==> src/rtl/branch_resolve_queue.sv <==
// -----------------------------------------------------------------------------
// branch_resolve_queue
//
// In-order resolution stage that sits directly behind the global predictor.
// Every prediction (pc, predicted direction, GHR snapshot) is buffered until
// the branch's real outcome arrives. Each resolve then produces one
// registered update record for the predictor's training port. A mispredict
// also discards every younger entry, raises a one-cycle history-repair pulse,
// and sends the control FSM through a single SQUASH cycle.
//
// Ports:
//   clk              rising-edge clock
//   reset            synchronous, active-high reset
//   pred_valid       predictor presents a new prediction
//   pred_ready       queue can accept a prediction (combinational)
//   pred_pc          branch PC of the prediction
//   pred_taken       predicted direction
//   pred_ghr         GHR value used to make the prediction
//   res_valid        actual outcome of the oldest branch is available
//   res_ready        queue can resolve (combinational)
//   res_taken        actual direction of the oldest branch
//   upd_valid        update record valid (one-cycle pulse per resolve)
//   upd_pc           PC of the resolved branch
//   upd_taken        actual direction of the resolved branch
//   upd_ghr          GHR snapshot of the resolved branch
//   upd_mispredict   resolved branch was mispredicted
//   flush_req        history-repair pulse (mispredicts only)
//   flush_ghr        repaired history {upd_ghr[GHR_W-2:0], upd_taken}
//   occupancy        number of live entries
//   mispredict_count saturating count of mispredicted branches
//   resolved_count   saturating count of resolved branches
// -----------------------------------------------------------------------------
module branch_resolve_queue #(
  parameter int PC_W  = 8,
  parameter int GHR_W = 8,
  parameter int DEPTH = 8,
  parameter int CNT_W = 32
) (
  input  logic                       clk,
  input  logic                       reset,
  input  logic                       pred_valid,
  output logic                       pred_ready,
  input  logic [PC_W-1:0]            pred_pc,
  input  logic                       pred_taken,
  input  logic [GHR_W-1:0]           pred_ghr,
  input  logic                       res_valid,
  output logic                       res_ready,
  input  logic                       res_taken,
  output logic                       upd_valid,
  output logic [PC_W-1:0]            upd_pc,
  output logic                       upd_taken,
  output logic [GHR_W-1:0]           upd_ghr,
  output logic                       upd_mispredict,
  output logic                       flush_req,
  output logic [GHR_W-1:0]           flush_ghr,
  output logic [$clog2(DEPTH):0]     occupancy,
  output logic [CNT_W-1:0]           mispredict_count,
  output logic [CNT_W-1:0]           resolved_count
);

  localparam int PTR_W = $clog2(DEPTH);
  localparam int OCC_W = PTR_W + 1;

  localparam logic [PTR_W-1:0] PTR_ONE  = PTR_W'(1);
  localparam logic [OCC_W-1:0] OCC_ONE  = OCC_W'(1);
  localparam logic [OCC_W-1:0] OCC_FULL = OCC_W'(DEPTH);
  localparam logic [CNT_W-1:0] CNT_ONE  = CNT_W'(1);
  localparam logic [CNT_W-1:0] CNT_MAX  = {CNT_W{1'b1}};

  typedef enum logic [0:0] {
    ST_RUN    = 1'b0,
    ST_SQUASH = 1'b1
  } state_t;

  // Control state
  state_t            state_r;
  logic [PTR_W-1:0]  head_r;
  logic [PTR_W-1:0]  tail_r;
  logic [OCC_W-1:0]  occ_r;

  // Entry storage (pointers and occupancy qualify it, so it needs no reset)
  logic [PC_W-1:0]   pc_mem_r    [DEPTH];
  logic              taken_mem_r [DEPTH];
  logic [GHR_W-1:0]  ghr_mem_r   [DEPTH];

  // Registered outputs
  logic              upd_valid_r;
  logic [PC_W-1:0]   upd_pc_r;
  logic              upd_taken_r;
  logic [GHR_W-1:0]  upd_ghr_r;
  logic              upd_mispredict_r;
  logic              flush_req_r;
  logic [GHR_W-1:0]  flush_ghr_r;
  logic [CNT_W-1:0]  mis_cnt_r;
  logic [CNT_W-1:0]  res_cnt_r;

  // Combinational handshake / next-state signals
  logic              pred_ready_s;
  logic              res_ready_s;
  logic              enq_s;
  logic              res_s;
  logic              mispredict_s;
  logic [PC_W-1:0]   head_pc_s;
  logic              head_taken_s;
  logic [GHR_W-1:0]  head_ghr_s;
  logic [PTR_W-1:0]  tail_inc_s;
  logic [PTR_W-1:0]  head_inc_s;
  logic [PTR_W-1:0]  head_nxt_s;
  logic [PTR_W-1:0]  tail_nxt_s;
  logic [OCC_W-1:0]  occ_nxt_s;

  // Ready flags: both held low during SQUASH; full/empty come from occ_r only.
  always_comb begin
    pred_ready_s = 1'b0;
    res_ready_s  = 1'b0;
    case (state_r)
      ST_RUN: begin
        pred_ready_s = (occ_r != OCC_FULL);
        res_ready_s  = (occ_r != {OCC_W{1'b0}});
      end
      ST_SQUASH: begin
        pred_ready_s = 1'b0;
        res_ready_s  = 1'b0;
      end
      default: begin
        pred_ready_s = 1'b0;
        res_ready_s  = 1'b0;
      end
    endcase
  end

  assign enq_s        = pred_valid & pred_ready_s;
  assign res_s        = res_valid & res_ready_s;
  assign head_pc_s    = pc_mem_r[head_r];
  assign head_taken_s = taken_mem_r[head_r];
  assign head_ghr_s   = ghr_mem_r[head_r];
  assign mispredict_s = res_s & (res_taken != head_taken_s);

  // DEPTH is a power of two, so the natural PTR_W-bit wrap is the modulo.
  assign tail_inc_s = enq_s ? (tail_r + PTR_ONE) : tail_r;
  assign head_inc_s = res_s ? (head_r + PTR_ONE) : head_r;

  // Pointer and occupancy next-state; a mispredict empties the queue and
  // also drops a same-cycle enqueue by parking head on the advanced tail.
  always_comb begin
    head_nxt_s = head_r;
    tail_nxt_s = tail_r;
    occ_nxt_s  = occ_r;
    if (mispredict_s) begin
      head_nxt_s = tail_inc_s;
      tail_nxt_s = tail_inc_s;
      occ_nxt_s  = {OCC_W{1'b0}};
    end else begin
      head_nxt_s = head_inc_s;
      tail_nxt_s = tail_inc_s;
      if (enq_s && !res_s) begin
        occ_nxt_s = occ_r + OCC_ONE;
      end else if (!enq_s && res_s) begin
        occ_nxt_s = occ_r - OCC_ONE;
      end else begin
        occ_nxt_s = occ_r;
      end
    end
  end

  // Entry write port at the tail.
  always_ff @(posedge clk) begin
    if (!reset && enq_s) begin
      pc_mem_r[tail_r]    <= pred_pc;
      taken_mem_r[tail_r] <= pred_taken;
      ghr_mem_r[tail_r]   <= pred_ghr;
    end
  end

  // FSM, pointers, update record and statistics counters.
  always_ff @(posedge clk) begin
    if (reset) begin
      state_r          <= ST_RUN;
      head_r           <= {PTR_W{1'b0}};
      tail_r           <= {PTR_W{1'b0}};
      occ_r            <= {OCC_W{1'b0}};
      upd_valid_r      <= 1'b0;
      upd_pc_r         <= {PC_W{1'b0}};
      upd_taken_r      <= 1'b0;
      upd_ghr_r        <= {GHR_W{1'b0}};
      upd_mispredict_r <= 1'b0;
      flush_req_r      <= 1'b0;
      flush_ghr_r      <= {GHR_W{1'b0}};
      mis_cnt_r        <= {CNT_W{1'b0}};
      res_cnt_r        <= {CNT_W{1'b0}};
    end else begin
      case (state_r)
        ST_RUN:    state_r <= mispredict_s ? ST_SQUASH : ST_RUN;
        ST_SQUASH: state_r <= ST_RUN;
        default:   state_r <= ST_RUN;
      endcase

      head_r <= head_nxt_s;
      tail_r <= tail_nxt_s;
      occ_r  <= occ_nxt_s;

      upd_valid_r <= res_s;
      flush_req_r <= mispredict_s;

      // Record fields only change on a resolve and hold otherwise.
      if (res_s) begin
        upd_pc_r         <= head_pc_s;
        upd_taken_r      <= res_taken;
        upd_ghr_r        <= head_ghr_s;
        upd_mispredict_r <= mispredict_s;
        flush_ghr_r      <= {head_ghr_s[GHR_W-2:0], res_taken};
        if (res_cnt_r != CNT_MAX) begin
          res_cnt_r <= res_cnt_r + CNT_ONE;
        end
        if (mispredict_s && (mis_cnt_r != CNT_MAX)) begin
          mis_cnt_r <= mis_cnt_r + CNT_ONE;
        end
      end
    end
  end

  assign pred_ready       = pred_ready_s;
  assign res_ready        = res_ready_s;
  assign upd_valid        = upd_valid_r;
  assign upd_pc           = upd_pc_r;
  assign upd_taken        = upd_taken_r;
  assign upd_ghr          = upd_ghr_r;
  assign upd_mispredict   = upd_mispredict_r;
  assign flush_req        = flush_req_r;
  assign flush_ghr        = flush_ghr_r;
  assign occupancy        = occ_r;
  assign mispredict_count = mis_cnt_r;
  assign resolved_count   = res_cnt_r;

endmodule

==> config.mk <==
export PLATFORM = ihp-sg13g2
export DESIGN_NAME = branch_resolve_queue
export DESIGN_NICKNAME = d
export VERILOG_FILES = /design/src/rtl/branch_resolve_queue.sv
export SDC_FILE = /design/constraint.sdc
export NUM_CORES = 1
export LEC_CHECK = 0
export ABC_AREA = 1
export BUFFER_PORTS_ARGS = -buffer_cell sg13g2_buf_2
export CAP_MARGIN = 5
export CORE_AREA = 17 17 281 284
export CTS_BUF_LIST = sg13g2_buf_8
export CTS_CLUSTER_SIZE = 5
export DETAILED_ROUTE_END_ITERATION = 12
export DIE_AREA = 0 0 298 301
export RECOVER_POWER = 25
export SYNTH_ARGS = -nofsm -noshare
export SYNTH_HDL_FRONTEND = slang
export SYNTH_SLANG_ARGS = --single-unit
export TNS_END_PERCENT = 10
==> constraint.sdc <==
create_clock -name clk -period 6.1 [get_ports clk]
set_input_delay 0.915 -clock clk [delete_from_list [all_inputs] [get_ports clk]]
set_output_delay 0.915 -clock clk [all_outputs]
set_load 0.03 [all_outputs]
==> flow_metrics.py, run 1 <==
metrics = {
    "global_routing": {
        "grt_util_all_layers_pct": 5.775,
        "grt_overflow": 0,
        "grt_pass1_vias": 9568,
        "grt_max_degree": 9,
        "grt_pass1_wl_mm": 62.01,
        "antenna_found_initial": 0,
    },
    "clock_tree": {
        "cts-root-buf": "buf_8",
        "cts_sinks": 234,
        "cts_setup_buffers": 0,
        "clk_path_buf_depth": 3,
        "cts_tree": "built",
        "cts_resized": 0,
        "path_clk_slew_ps": 30,
        "htreeDepth": 3,
        "cts_buffers": 56,
        "clk_latency_ps": 300,
        "hold_buffers": 0,
    },
    "placed_design": {
        "portBuffers": 119,
        "routabilityCongestion": 0.4859,
        "placed_cells": 1678,
        "hpwlAfterDp_mm": 30.45,
    },
    "timing": {
        "fmax_mhz": 305.6,
        "hold_violations": 0,
        "slew_headroom_pct": 88.19,
        "finalCritPeriodShare_pct": 53.64,
        "drv_fanout": 0,
        "period_minus_slack_ps": 3272,
        "finalSetupViolCount": 0,
        "fin_skew_ps": 10.98,
        "worst_pin_slew_ps": 296.2,
        "grt_setup_unrepaired": "false",
        "final.setup.tns_ps": 0,
        "slew_violations": 0,
    },
    "floorplanning": {
        "die_x_um": 298,
        "taps": 0,
        "ios": 120,
        "core_area_mm2": 0.06973,
        "dieArea_mm2": 0.08970,
        "rows": 70,
        "start_util_pct": 29.57,
        "die_height_um": 301,
    },
    "status": {
        "status": "completed",
    },
    "setup_path": {
        "critPathMaxFanout": 8,
        "crit_arrival_ps": 3440,
        "max_stage_delay_ps": 280,
        "slowest_stage": "nand4_1",
        "start_kind": "register",
        "required_ps": 6270,
        "path_buf_inv": 3,
        "rr_startpoint": "resolved_count[0]",
        "end_kind": "register",
        "worstPathCellList": "nand2_2 > nor3_2 > nand4_1 > nor3_2 > nand4_1 > nor3_2 > nand4_1 > nor3_2 > nand4_1 > nor3_1 > nand4_1 > nand2_1 > buf_1 > buf_1 > buf_1 > nor2_1 > nor2_1 > nor2_1",
        "worstSetupStartpoint": "resolved_count[0]",
        "crit_family": "simple AND/OR/NAND/NOR gates",
        "crit_type": "register to register",
        "crit_top_cell": "nand4_1",
    },
    "yosys": {
        "syn_area_mm2": 0.02062,
        "ys_ff_latch": 234,
        "ys_seq_area_share_pct": 55.61,
        "synthCells": 1312,
        "ys_types": 31,
        "avgSynthCellArea_um2": 15.71,
        "yosysWarnings": 1,
        "synth-main-ff-cell": "dfrbpq_1",
    },
    "min_path": {
        "hold_start": "ghr_mem_r[2][7]",
        "hold_path_class": "register to register",
    },
    "job": {
        "cap_violations": 0,
    },
    "finish": {
        "areaGrowthSynthToFinish_pct": 19.27,
        "diodes": 0,
        "fill_cells": 4597,
        "layout-drive-gt1-share_pct": 6.452,
        "nets": 1758,
        "finalNonFillerCells": 1736,
    },
    "routing": {
        "drc": 0,
        "firstDrtPassIters": 5,
        "drtIter0Drc": 480,
        "routed_wl_mm": 39.76,
        "viasPerCell": 5.410,
        "ant_nets": 0,
        "dr_total_vias": 9392,
        "wire_per_inst_um": 22.90,
    },
    "pwr": {
        "max-vdd-ir-drop_v": 0.003114,
        "p_per_area_mw_per_mm2": 197.9,
        "power.leakage_nw": 2899,
    },
}
==> registers in the layout, indices dropped and copies added, names as in the netlist, 4 cells and up, named ones only <==
register and count:
ghr_mem_r 64, pc_mem_r 64, upd_ghr 8, mispredict_count 32, upd_pc 8, occupancy 4
taken_mem_r 8, resolved_count 32
==> worst paths after layout <==
kind / to / slack [ps] / cells past startpoint
worst max-delay path: resolved_count[21] / 2830 / 18
worst max register to register: resolved_count[21] / 2830 / 18
worst min-delay path: ghr_mem_r[2][7] / 290 / 2
worst min register to register: ghr_mem_r[2][7] / 290 / 2
==> power breakdown <==
part / switching [W] / internal, W
clock network: 0.000435 / 0.000685
registers: 0.000141 / 0.00258
logic: 0.000657 / 0.000362
total: 0.00123 / 0.00363
==> cells in the final DEF, fill, tap and decap left out, types with 3 or more instances in the layout <==
cell type / count
a21o_1: 9
a21oi_1: 89
a221oi_1: 6
a22oi_1: 9
and2_1: 4
buf_1: 179
buf_2: 42
buf_8: 57
dfrbpq_1: 234
inv_1: 118
mux2_1: 8
nand2_1: 215
nand2_2: 3
nand2b_1: 59
nand3_1: 70
nand4_1: 15
nor2_1: 97
nor2b_1: 12
nor3_1: 28
nor3_2: 7
o21ai_1: 206
tiehi: 234
xnor2_1: 22
xor2_1: 4
==> metrics by stage <==
stage / utilization (%) / instance area (um^2) / hold slack, ps / setup WS, ps / total power (W)
6_report: 35.26 / 24590 / 285.3 / 2828 / 0.004865
2_1_floorplan: - / 22310 / 265.7 / 3649 / 0.003478
4_1_cts: 35.46 / 24730 / 287.9 / 2851 / 0.004921
3_3_place_gp: 33.53 / 23380 / 275.2 / 3018 / 0.003766
5_1_grt: 35.26 / 24590 / 301.9 / 2389 / 0.005117
3_5_place_dp: 33.53 / 23380 / 279.5 / 2863 / 0.003791
==> cells by family (layout without fill, tap and decap cells) <==
| kind of cell | after synthesis | count (layout) | share of synthesized area, % |
|---|---|---|---|
| muxes | 8 | 8 | 0.7041 |
| DFF | 234 | 234 | 55.61 |
| AOI/OAI and AO/OA | 319 | 319 | 14.43 |
| and+or+nand+nor | 519 | 519 | 20.67 |
| other | 1 | 234 | 0.03521 |
| xor gates and xnor gates | 26 | 26 | 1.831 |
| buffers and inverters | 205 | 396 | 6.715 |
==> layout make-up <==
class / count / area [um^2] / area share [%]
sequential: 234 / 11460 / 46.62
multi-input combinational: 872 / 7760 / 31.56
tie: 234 / 1698 / 6.907
timing repair buffer: 221 / 1680 / 6.833
clock buffer: 57 / 1344 / 5.468
inverter: 117 / 636.9 / 2.590
clock inverter: 1 / 5.443 / 0.02214
==> synthesized netlist by cell type (6+ instances only) <==
cell type,count,share of area (%)
dfrbpq_1,234,56
nand2_1,215,7.6
o21ai_1,206,9.1
inv_1,117,3.1
nor2_1,97,3.4
a21oi_1,89,3.9
buf_1,79,2.8
nand3_1,70,3.1
nand2b_1,59,2.6
nor3_1,28,1.2
xnor2_1,22,1.5
nand4_1,15,0.79
nor2b_1,12,0.53
a21o_1,9,0.55
a22oi_1,9,0.47
mux2_1,8,0.70
nor3_2,7,0.55
a221oi_1,6,0.42
buf_8,6,0.69
==> tightest hold or removal path, stage by stage (launching register included) <==
cell      delay, ps
dfrbpq_1        170
nand2_1          40
o21ai_1          40
==> routing by layer <==
layer	wire, um	GRT usage [%]	up-vias
Metal1	-	-	5123
Metal2	20140	13.28	4126
Metal3	18890	10.12	143
Metal4	725	0	0
Metal5	0	0	-
Power figures use the tool's default switching activity.
==> run 2: changes to the inputs <==
Clock period 6.1 ns to 3 ns, I/O delays scaled along.
==> run 2 against run 1 <==
  * Wire length is 2.6% higher
  * Clock-buffer cell count stayed put
  * Die area stayed put
==> flow_metrics.py, run 2 (synthesis gave the netlist of run 1 again) <==
metrics = {
    "status": {
        "status": "completed",
    },
    "setup_path": {
        "crit_family": "simple AND/OR/NAND/NOR gates",
        "end_kind": "register",
        "path_buf_inv": 4,
        "required_ps": 3160,
        "critPathMaxFanout": 8,
        "slowest_stage": "dfrbpq_1",
        "max_stage_delay_ps": 210,
        "worstPathCellList": "nand2_2 > nor3_2 > nand4_1 > buf_2 > nor3_2 > nand4_1 > buf_2 > nor3_2 > nand4_1 > nor3_2 > nand4_1 > nor3_1 > nand4_1 > nand2_1 > buf_1 > buf_1 > nand2_1 > a21oi_1",
        "start_kind": "register",
        "crit_top_cell": "nand4_1",
        "crit_type": "register to register",
        "crit_arrival_ps": 2900,
    },
    "pwr": {
        "clkPwrFrac_pct": 23.1,
        "p_int_w": 0.007386,
        "max-vdd-ir-drop_v": 0.01261,
        "sw_frac_of_total_pct": 25.59,
        "p_seq_share_pct": 55.8,
        "switchingPower_w": 0.002542,
        "p_comb_share_pct": 21.1,
        "p_per_area_mw_per_mm2": 402.3,
        "power.leakage_nw": 2890,
    },
    "timing": {
        "finalSetupViolCount": 0,
        "slew_headroom_pct": 86.31,
        "worst_pin_slew_ps": 343.3,
        "slew_violations": 0,
        "finalCritPeriodShare_pct": 91.17,
        "timing.hold.ws_ps": 286.5,
        "drv_fanout": 0,
        "hold_violations": 0,
        "fin_skew_ps": 10.31,
        "period_minus_slack_ps": 2735,
        "fmax_mhz": 365.6,
    },
    "routing": {
        "metal4_length_um": 520,
        "ant_nets": 0,
        "firstDrtPassIters": 5,
        "wire_per_inst_um": 23.30,
        "dr_total_vias": 9420,
        "viasPerCell": 5.383,
        "routed_wl_mm": 40.78,
        "drc": 0,
        "drt-metal2-wl_mm": 21.17,
        "routed-wl-metal3_mm": 19.09,
        "drtIter0Drc": 453,
    },
    "global_routing": {
        "antenna_found_initial": 0,
        "grt_pass1_wl_mm": 64.17,
        "grt_util_all_layers_pct": 5.937,
        "grt_max_degree": 9,
        "grt_overflow": 0,
        "grt_pass1_vias": 9676,
    },
    "finish": {
        "layout-drive-gt1-share_pct": 6.286,
        "nets": 1772,
        "areaGrowthSynthToFinish_pct": 19.75,
        "diodes": 0,
        "fill_cells": 4622,
        "final_cell_mix": "dfrbpq_1 (234), tiehi (234), nand2_1 (215)",
        "fin_util_pct": 35.40,
        "top_regs": "ghr_mem_r x64, pc_mem_r x64",
    },
    "floorplanning": {
        "die_height_um": 301,
        "taps": 0,
        "start_util_pct": 29.57,
        "dieArea_mm2": 0.08970,
        "rows": 70,
        "core_area_mm2": 0.06973,
        "ios": 120,
        "die_x_um": 298,
    },
    "clock_tree": {
        "path_clk_slew_ps": 30,
        "cts_buffers": 56,
        "cts-root-buf": "buf_8",
        "clk_latency_ps": 290,
        "clk_path_buf_depth": 3,
        "htreeDepth": 3,
        "cts_resized": 0,
        "cts_sinks": 234,
        "cts_tree": "built",
    },
    "placed_design": {
        "hpwlAfterDp_mm": 31.22,
        "portBuffers": 119,
        "routabilityCongestion": 0.4816,
    },
    "min_path": {
        "hold_path_class": "register to register",
    },
    "job": {
        "cap_violations": 0,
    },
}
run 2: cell types whose count changed in the layout (fill, tap and decap cells not counted):
cell,delta
buf_2,-2
buf_1,+16
run 2: area by class of cell:
cell class | count | area [um^2] | area share (%)
tie cells | 234 | 1698 | 6.879
clock inverters | 1 | 5.443 | 0.02205
flip-flops and latches | 234 | 11460 | 46.44
repair buffers | 235 | 1778 | 7.203
clock buffers | 57 | 1344 | 5.446
inverters | 117 | 636.9 | 2.580
multi-input cells | 872 | 7760 | 31.43
run 2: through the flow:
step / total power (W) / worst slack (ps) / setup TNS (ps) / std cells / area [um^2]
global route: 0.01042 / -8.269 / -15.39 / 1750 / 24690
CTS: 0.01003 / 149.5 / 0 / 1745 / 24800
floorplan: 0.007071 / 548.8 / 0 / 1545 / 22310
detailed placement: 0.007730 / 178.0 / 0 / 1687 / 23450
global placement: 0.007673 / 327.3 / 0 / 1687 / 23450
finish: 0.009931 / 264.9 / 0 / 1750 / 24690
run 2: metal layers:
| layer | up-vias | track usage (%) | share of wire [%] |
|---|---|---|---|
| Metal1 | 5142 | - | - |
| Metal2 | 4165 | 14.02 | 52 |
| Metal3 | 113 | 10.11 | 47 |
| Metal4 | 0 | 0.009610 | 1.3 |
| Metal5 | - | 0 | 0 |
run 2: path summary, 6_finish.rpt:
path	start	end	slack (ps)	depth (start not counted)
worst max register to register	resolved_count[0]	resolved_count[24]	260	18
worst min register to register	pc_mem_r[3][5]	pc_mem_r[3][5]	290	2
worst max-delay path	resolved_count[0]	resolved_count[24]	260	18
worst min-delay path	pc_mem_r[3][5]	pc_mem_r[3][5]	290	2
run 2: what timing repair did:
action                                  4_1_cts  5_1_grt
hold endpoints to repair                      0        0
hold buffers                                  0        0
setup buffers                                 0        5
endpoints found under the setup margin        0       24
run 2: power groups by stage:
stage                     Combinational, W  Sequential (W)  Clock, W
after floorplan                    0.00143         0.00564         0
after global placement             0.00211         0.00556         0
after detailed placement           0.00214         0.00559         0
after CTS                          0.00215         0.00555   0.00232
after global routing               0.00236         0.00560   0.00246
final                              0.00210         0.00554   0.00229
run 2: worst register-to-register path: cells and delay by family (launching register included):
| family | cells | stage delay [ps] |
|---|---|---|
| and+or+nand+nor | 13 | 1740 |
| buffers and inverters | 4 | 590 |
| DFF | 1 | 210 |
| AOI/OAI and AO/OA | 1 | 70 |
==> run 3: changes to the inputs <==
Settings changed: ABC_AREA 1 to 0, CORE_AREA 17 17 281 284 to 17 17 288 291, DIE_AREA 0 0 298 301 to 0 0 305 308.
==> run 3 against run 2 <==
  * Wire length fell by 1.5%
  * Total power fell by 7.0%
  * Critical path depth fell by 11
  * Via count fell by 16%
  * Sequential power fell by 5.1%
  * Final area rose by 1.8%
  * Critical endpoint is now mispredict_count[10]
  * Highest routed layer unchanged
==> flow_metrics.py, run 3 <==
metrics = {
    "yosys": {
        "synthTopCellsByArea": "dfrbpq_1 (53%), mux2_1 (17%), mux4_1 (5.8%)",
        "syn_area_mm2": 0.02175,
        "ys_seq_area_share_pct": 52.72,
        "yosysWarnings": 1,
        "synth_top_cell_by_area": "dfrbpq_1",
        "ys_top_cells_by_count": "dfrbpq_1 (234), mux2_1 (198), nor2_1 (93)",
        "ys_ff_latch": 234,
        "synth-main-ff-cell": "dfrbpq_1",
        "ys_types": 37,
        "synthCells": 1000,
        "synth_most_common_cell": "dfrbpq_1",
        "avgSynthCellArea_um2": 21.75,
        "synth_top_area_share_pct": 52.72,
    },
    "pwr": {
        "p_per_area_mw_per_mm2": 367.5,
        "max-vdd-ir-drop_v": 0.004370,
        "power.leakage_nw": 3088,
        "finalPower_w": 0.009237,
    },
    "routing": {
        "routed_wl_mm": 40.15,
        "viasPerCell": 5.735,
        "firstDrtPassIters": 5,
        "drc": 0,
        "wire_per_inst_um": 28.97,
        "drtIter0Drc": 253,
        "dr_total_vias": 7949,
        "ant_nets": 0,
    },
    "timing": {
        "drv_fanout": 0,
        "worst_pin_slew_ps": 549.1,
        "fin_ws_ps": 1028,
        "fmax_mhz": 507.1,
        "grt_setup_unrepaired": "false",
        "final.setup.tns_ps": 0,
        "finalCritPeriodShare_pct": 65.73,
        "finalSetupViolCount": 0,
        "period_minus_slack_ps": 1972,
        "fin_skew_ps": 14.44,
        "hold_violations": 0,
        "slew_headroom_pct": 78.10,
        "slew_violations": 0,
    },
    "finish": {
        "layout-drive-gt1-share_pct": 9.812,
        "nets": 1408,
        "finalNonFillerCells": 1386,
        "areaGrowthSynthToFinish_pct": 15.57,
        "diodes": 0,
        "top_regs": "ghr_mem_r x64, pc_mem_r x64",
        "final_cell_mix": "dfrbpq_1 (234), tiehi (234), mux2_1 (198)",
    },
    "setup_path": {
        "max_stage_delay_ps": 380,
        "worstPathCellList": "and4_1 > nand4_1 > nor3_2 > buf_2 > buf_1 > nor3_2 > mux2_1",
        "crit_type": "register to register",
        "end_kind": "register",
        "crit_top_cell": "nor3_2",
        "slowest_stage": "nor3_2",
        "crit_arrival_ps": 2140,
        "required_ps": 3170,
        "start_kind": "register",
        "path_buf_inv": 2,
        "critPathMaxFanout": 8,
        "crit_family": "simple AND/OR/NAND/NOR gates",
    },
    "floorplanning": {
        "die_x_um": 305,
        "taps": 0,
        "core_area_mm2": 0.07266,
        "rows": 71,
        "start_util_pct": 29.93,
        "dieArea_mm2": 0.09394,
        "die_height_um": 308,
        "ios": 120,
    },
    "clock_tree": {
        "htreeDepth": 3,
        "cts_sinks": 234,
        "cts-root-buf": "buf_8",
        "cts_setup_buffers": 0,
        "clk_path_buf_depth": 3,
        "path_clk_slew_ps": 30,
        "cts_buffers": 56,
        "cts_resized": 0,
        "cts_tree": "built",
        "clk_latency_ps": 300,
        "hold_buffers": 0,
    },
    "job": {
        "cap_violations": 0,
    },
    "global_routing": {
        "grt_util_all_layers_pct": 5.590,
        "metal3_usage_pct": 9.224,
        "grt_pass1_vias": 8536,
        "grt_pass1_wl_mm": 61.61,
        "antenna_found_initial": 0,
        "grtUsagemetal4_pct": 0,
        "grt_most_used_layer": "Metal2",
        "grt_use_metal2_pct": 13.58,
        "grt_max_degree": 9,
        "grt_overflow": 0,
    },
    "placed_design": {
        "portBuffers": 119,
        "routabilityCongestion": 0.4719,
        "placed_cells": 1328,
        "hpwlAfterDp_mm": 30.23,
        "place_ws_ps": 974.6,
    },
    "status": {
        "status": "completed",
    },
    "min_path": {
        "hold_path_class": "register to register",
    },
}
run 3: where the power goes:
| part | internal [W] | switching (W) | total (W) |
|---|---|---|---|
| clock network | 0.00139 | 0.000894 | 0.00229 |
| registers | 0.00502 | 0.000237 | 0.00526 |
| logic | 0.000805 | 0.000885 | 0.00169 |
| total | 0.00722 | 0.00202 | 0.00924 |
run 3: kinds of logic after synthesis:
family	Yosys count	share of synthesized area [%]
AO/OA/AOI/OAI	56	2.436
XOR/XNOR	8	0.5340
buffers and inverters	122	5.791
flip-flops	234	52.72
multiplexers	231	22.30
other	1	0.03338
AND/OR/NAND/NOR	348	16.19
run 3: metrics by stage:
step                      util, %  instance area, um^2  hold WS, ps
final                       34.59                25130        302.1
after global routing        34.59                25130        326.0
after CTS                   34.81                25290        308.0
after detailed placement    32.95                23940        300.8
after global placement      32.95                23940        295.7
after floorplan                 -                23440        298.5
run 3: tightest hold or removal path, stage by stage, from the launching register on:
cell and delay, ps:
dfrbpq_1 180, a21oi_1 50, nor3_1 30
run 3: path summary, 6_finish.rpt:
| check | start | end | slack, ps | cells after the start |
|---|---|---|---|---|
| max | mispredict_count[1] | mispredict_count[10] | 1030 | 7 |
| min reg2reg | resolved_count[30] | resolved_count[30] | 300 | 2 |
| max reg2reg | mispredict_count[1] | mispredict_count[10] | 1030 | 7 |
| min | resolved_count[30] | resolved_count[30] | 300 | 2 |
run 3: routing by layer:
metal   wire length (um)  vias to the layer above
Metal4               208                        0
Metal2             21670                     3583
Metal5                 0                        -
Metal1                 -                     4314
Metal3             18270                       52
run 3: area by class of cell:
| type | count | area, um^2 |
|---|---|---|
| Clock buffer | 57 | 1344 |
| Clock inverter | 1 | 5.443 |
| Fill cell | 4593 | 47520 |
| Inverter | 18 | 97.98 |
| Multi-Input combinational cell | 643 | 9003 |
| Sequential cell | 234 | 11460 |
| Tie cell | 234 | 1698 |
| Timing Repair Buffer | 199 | 1519 |
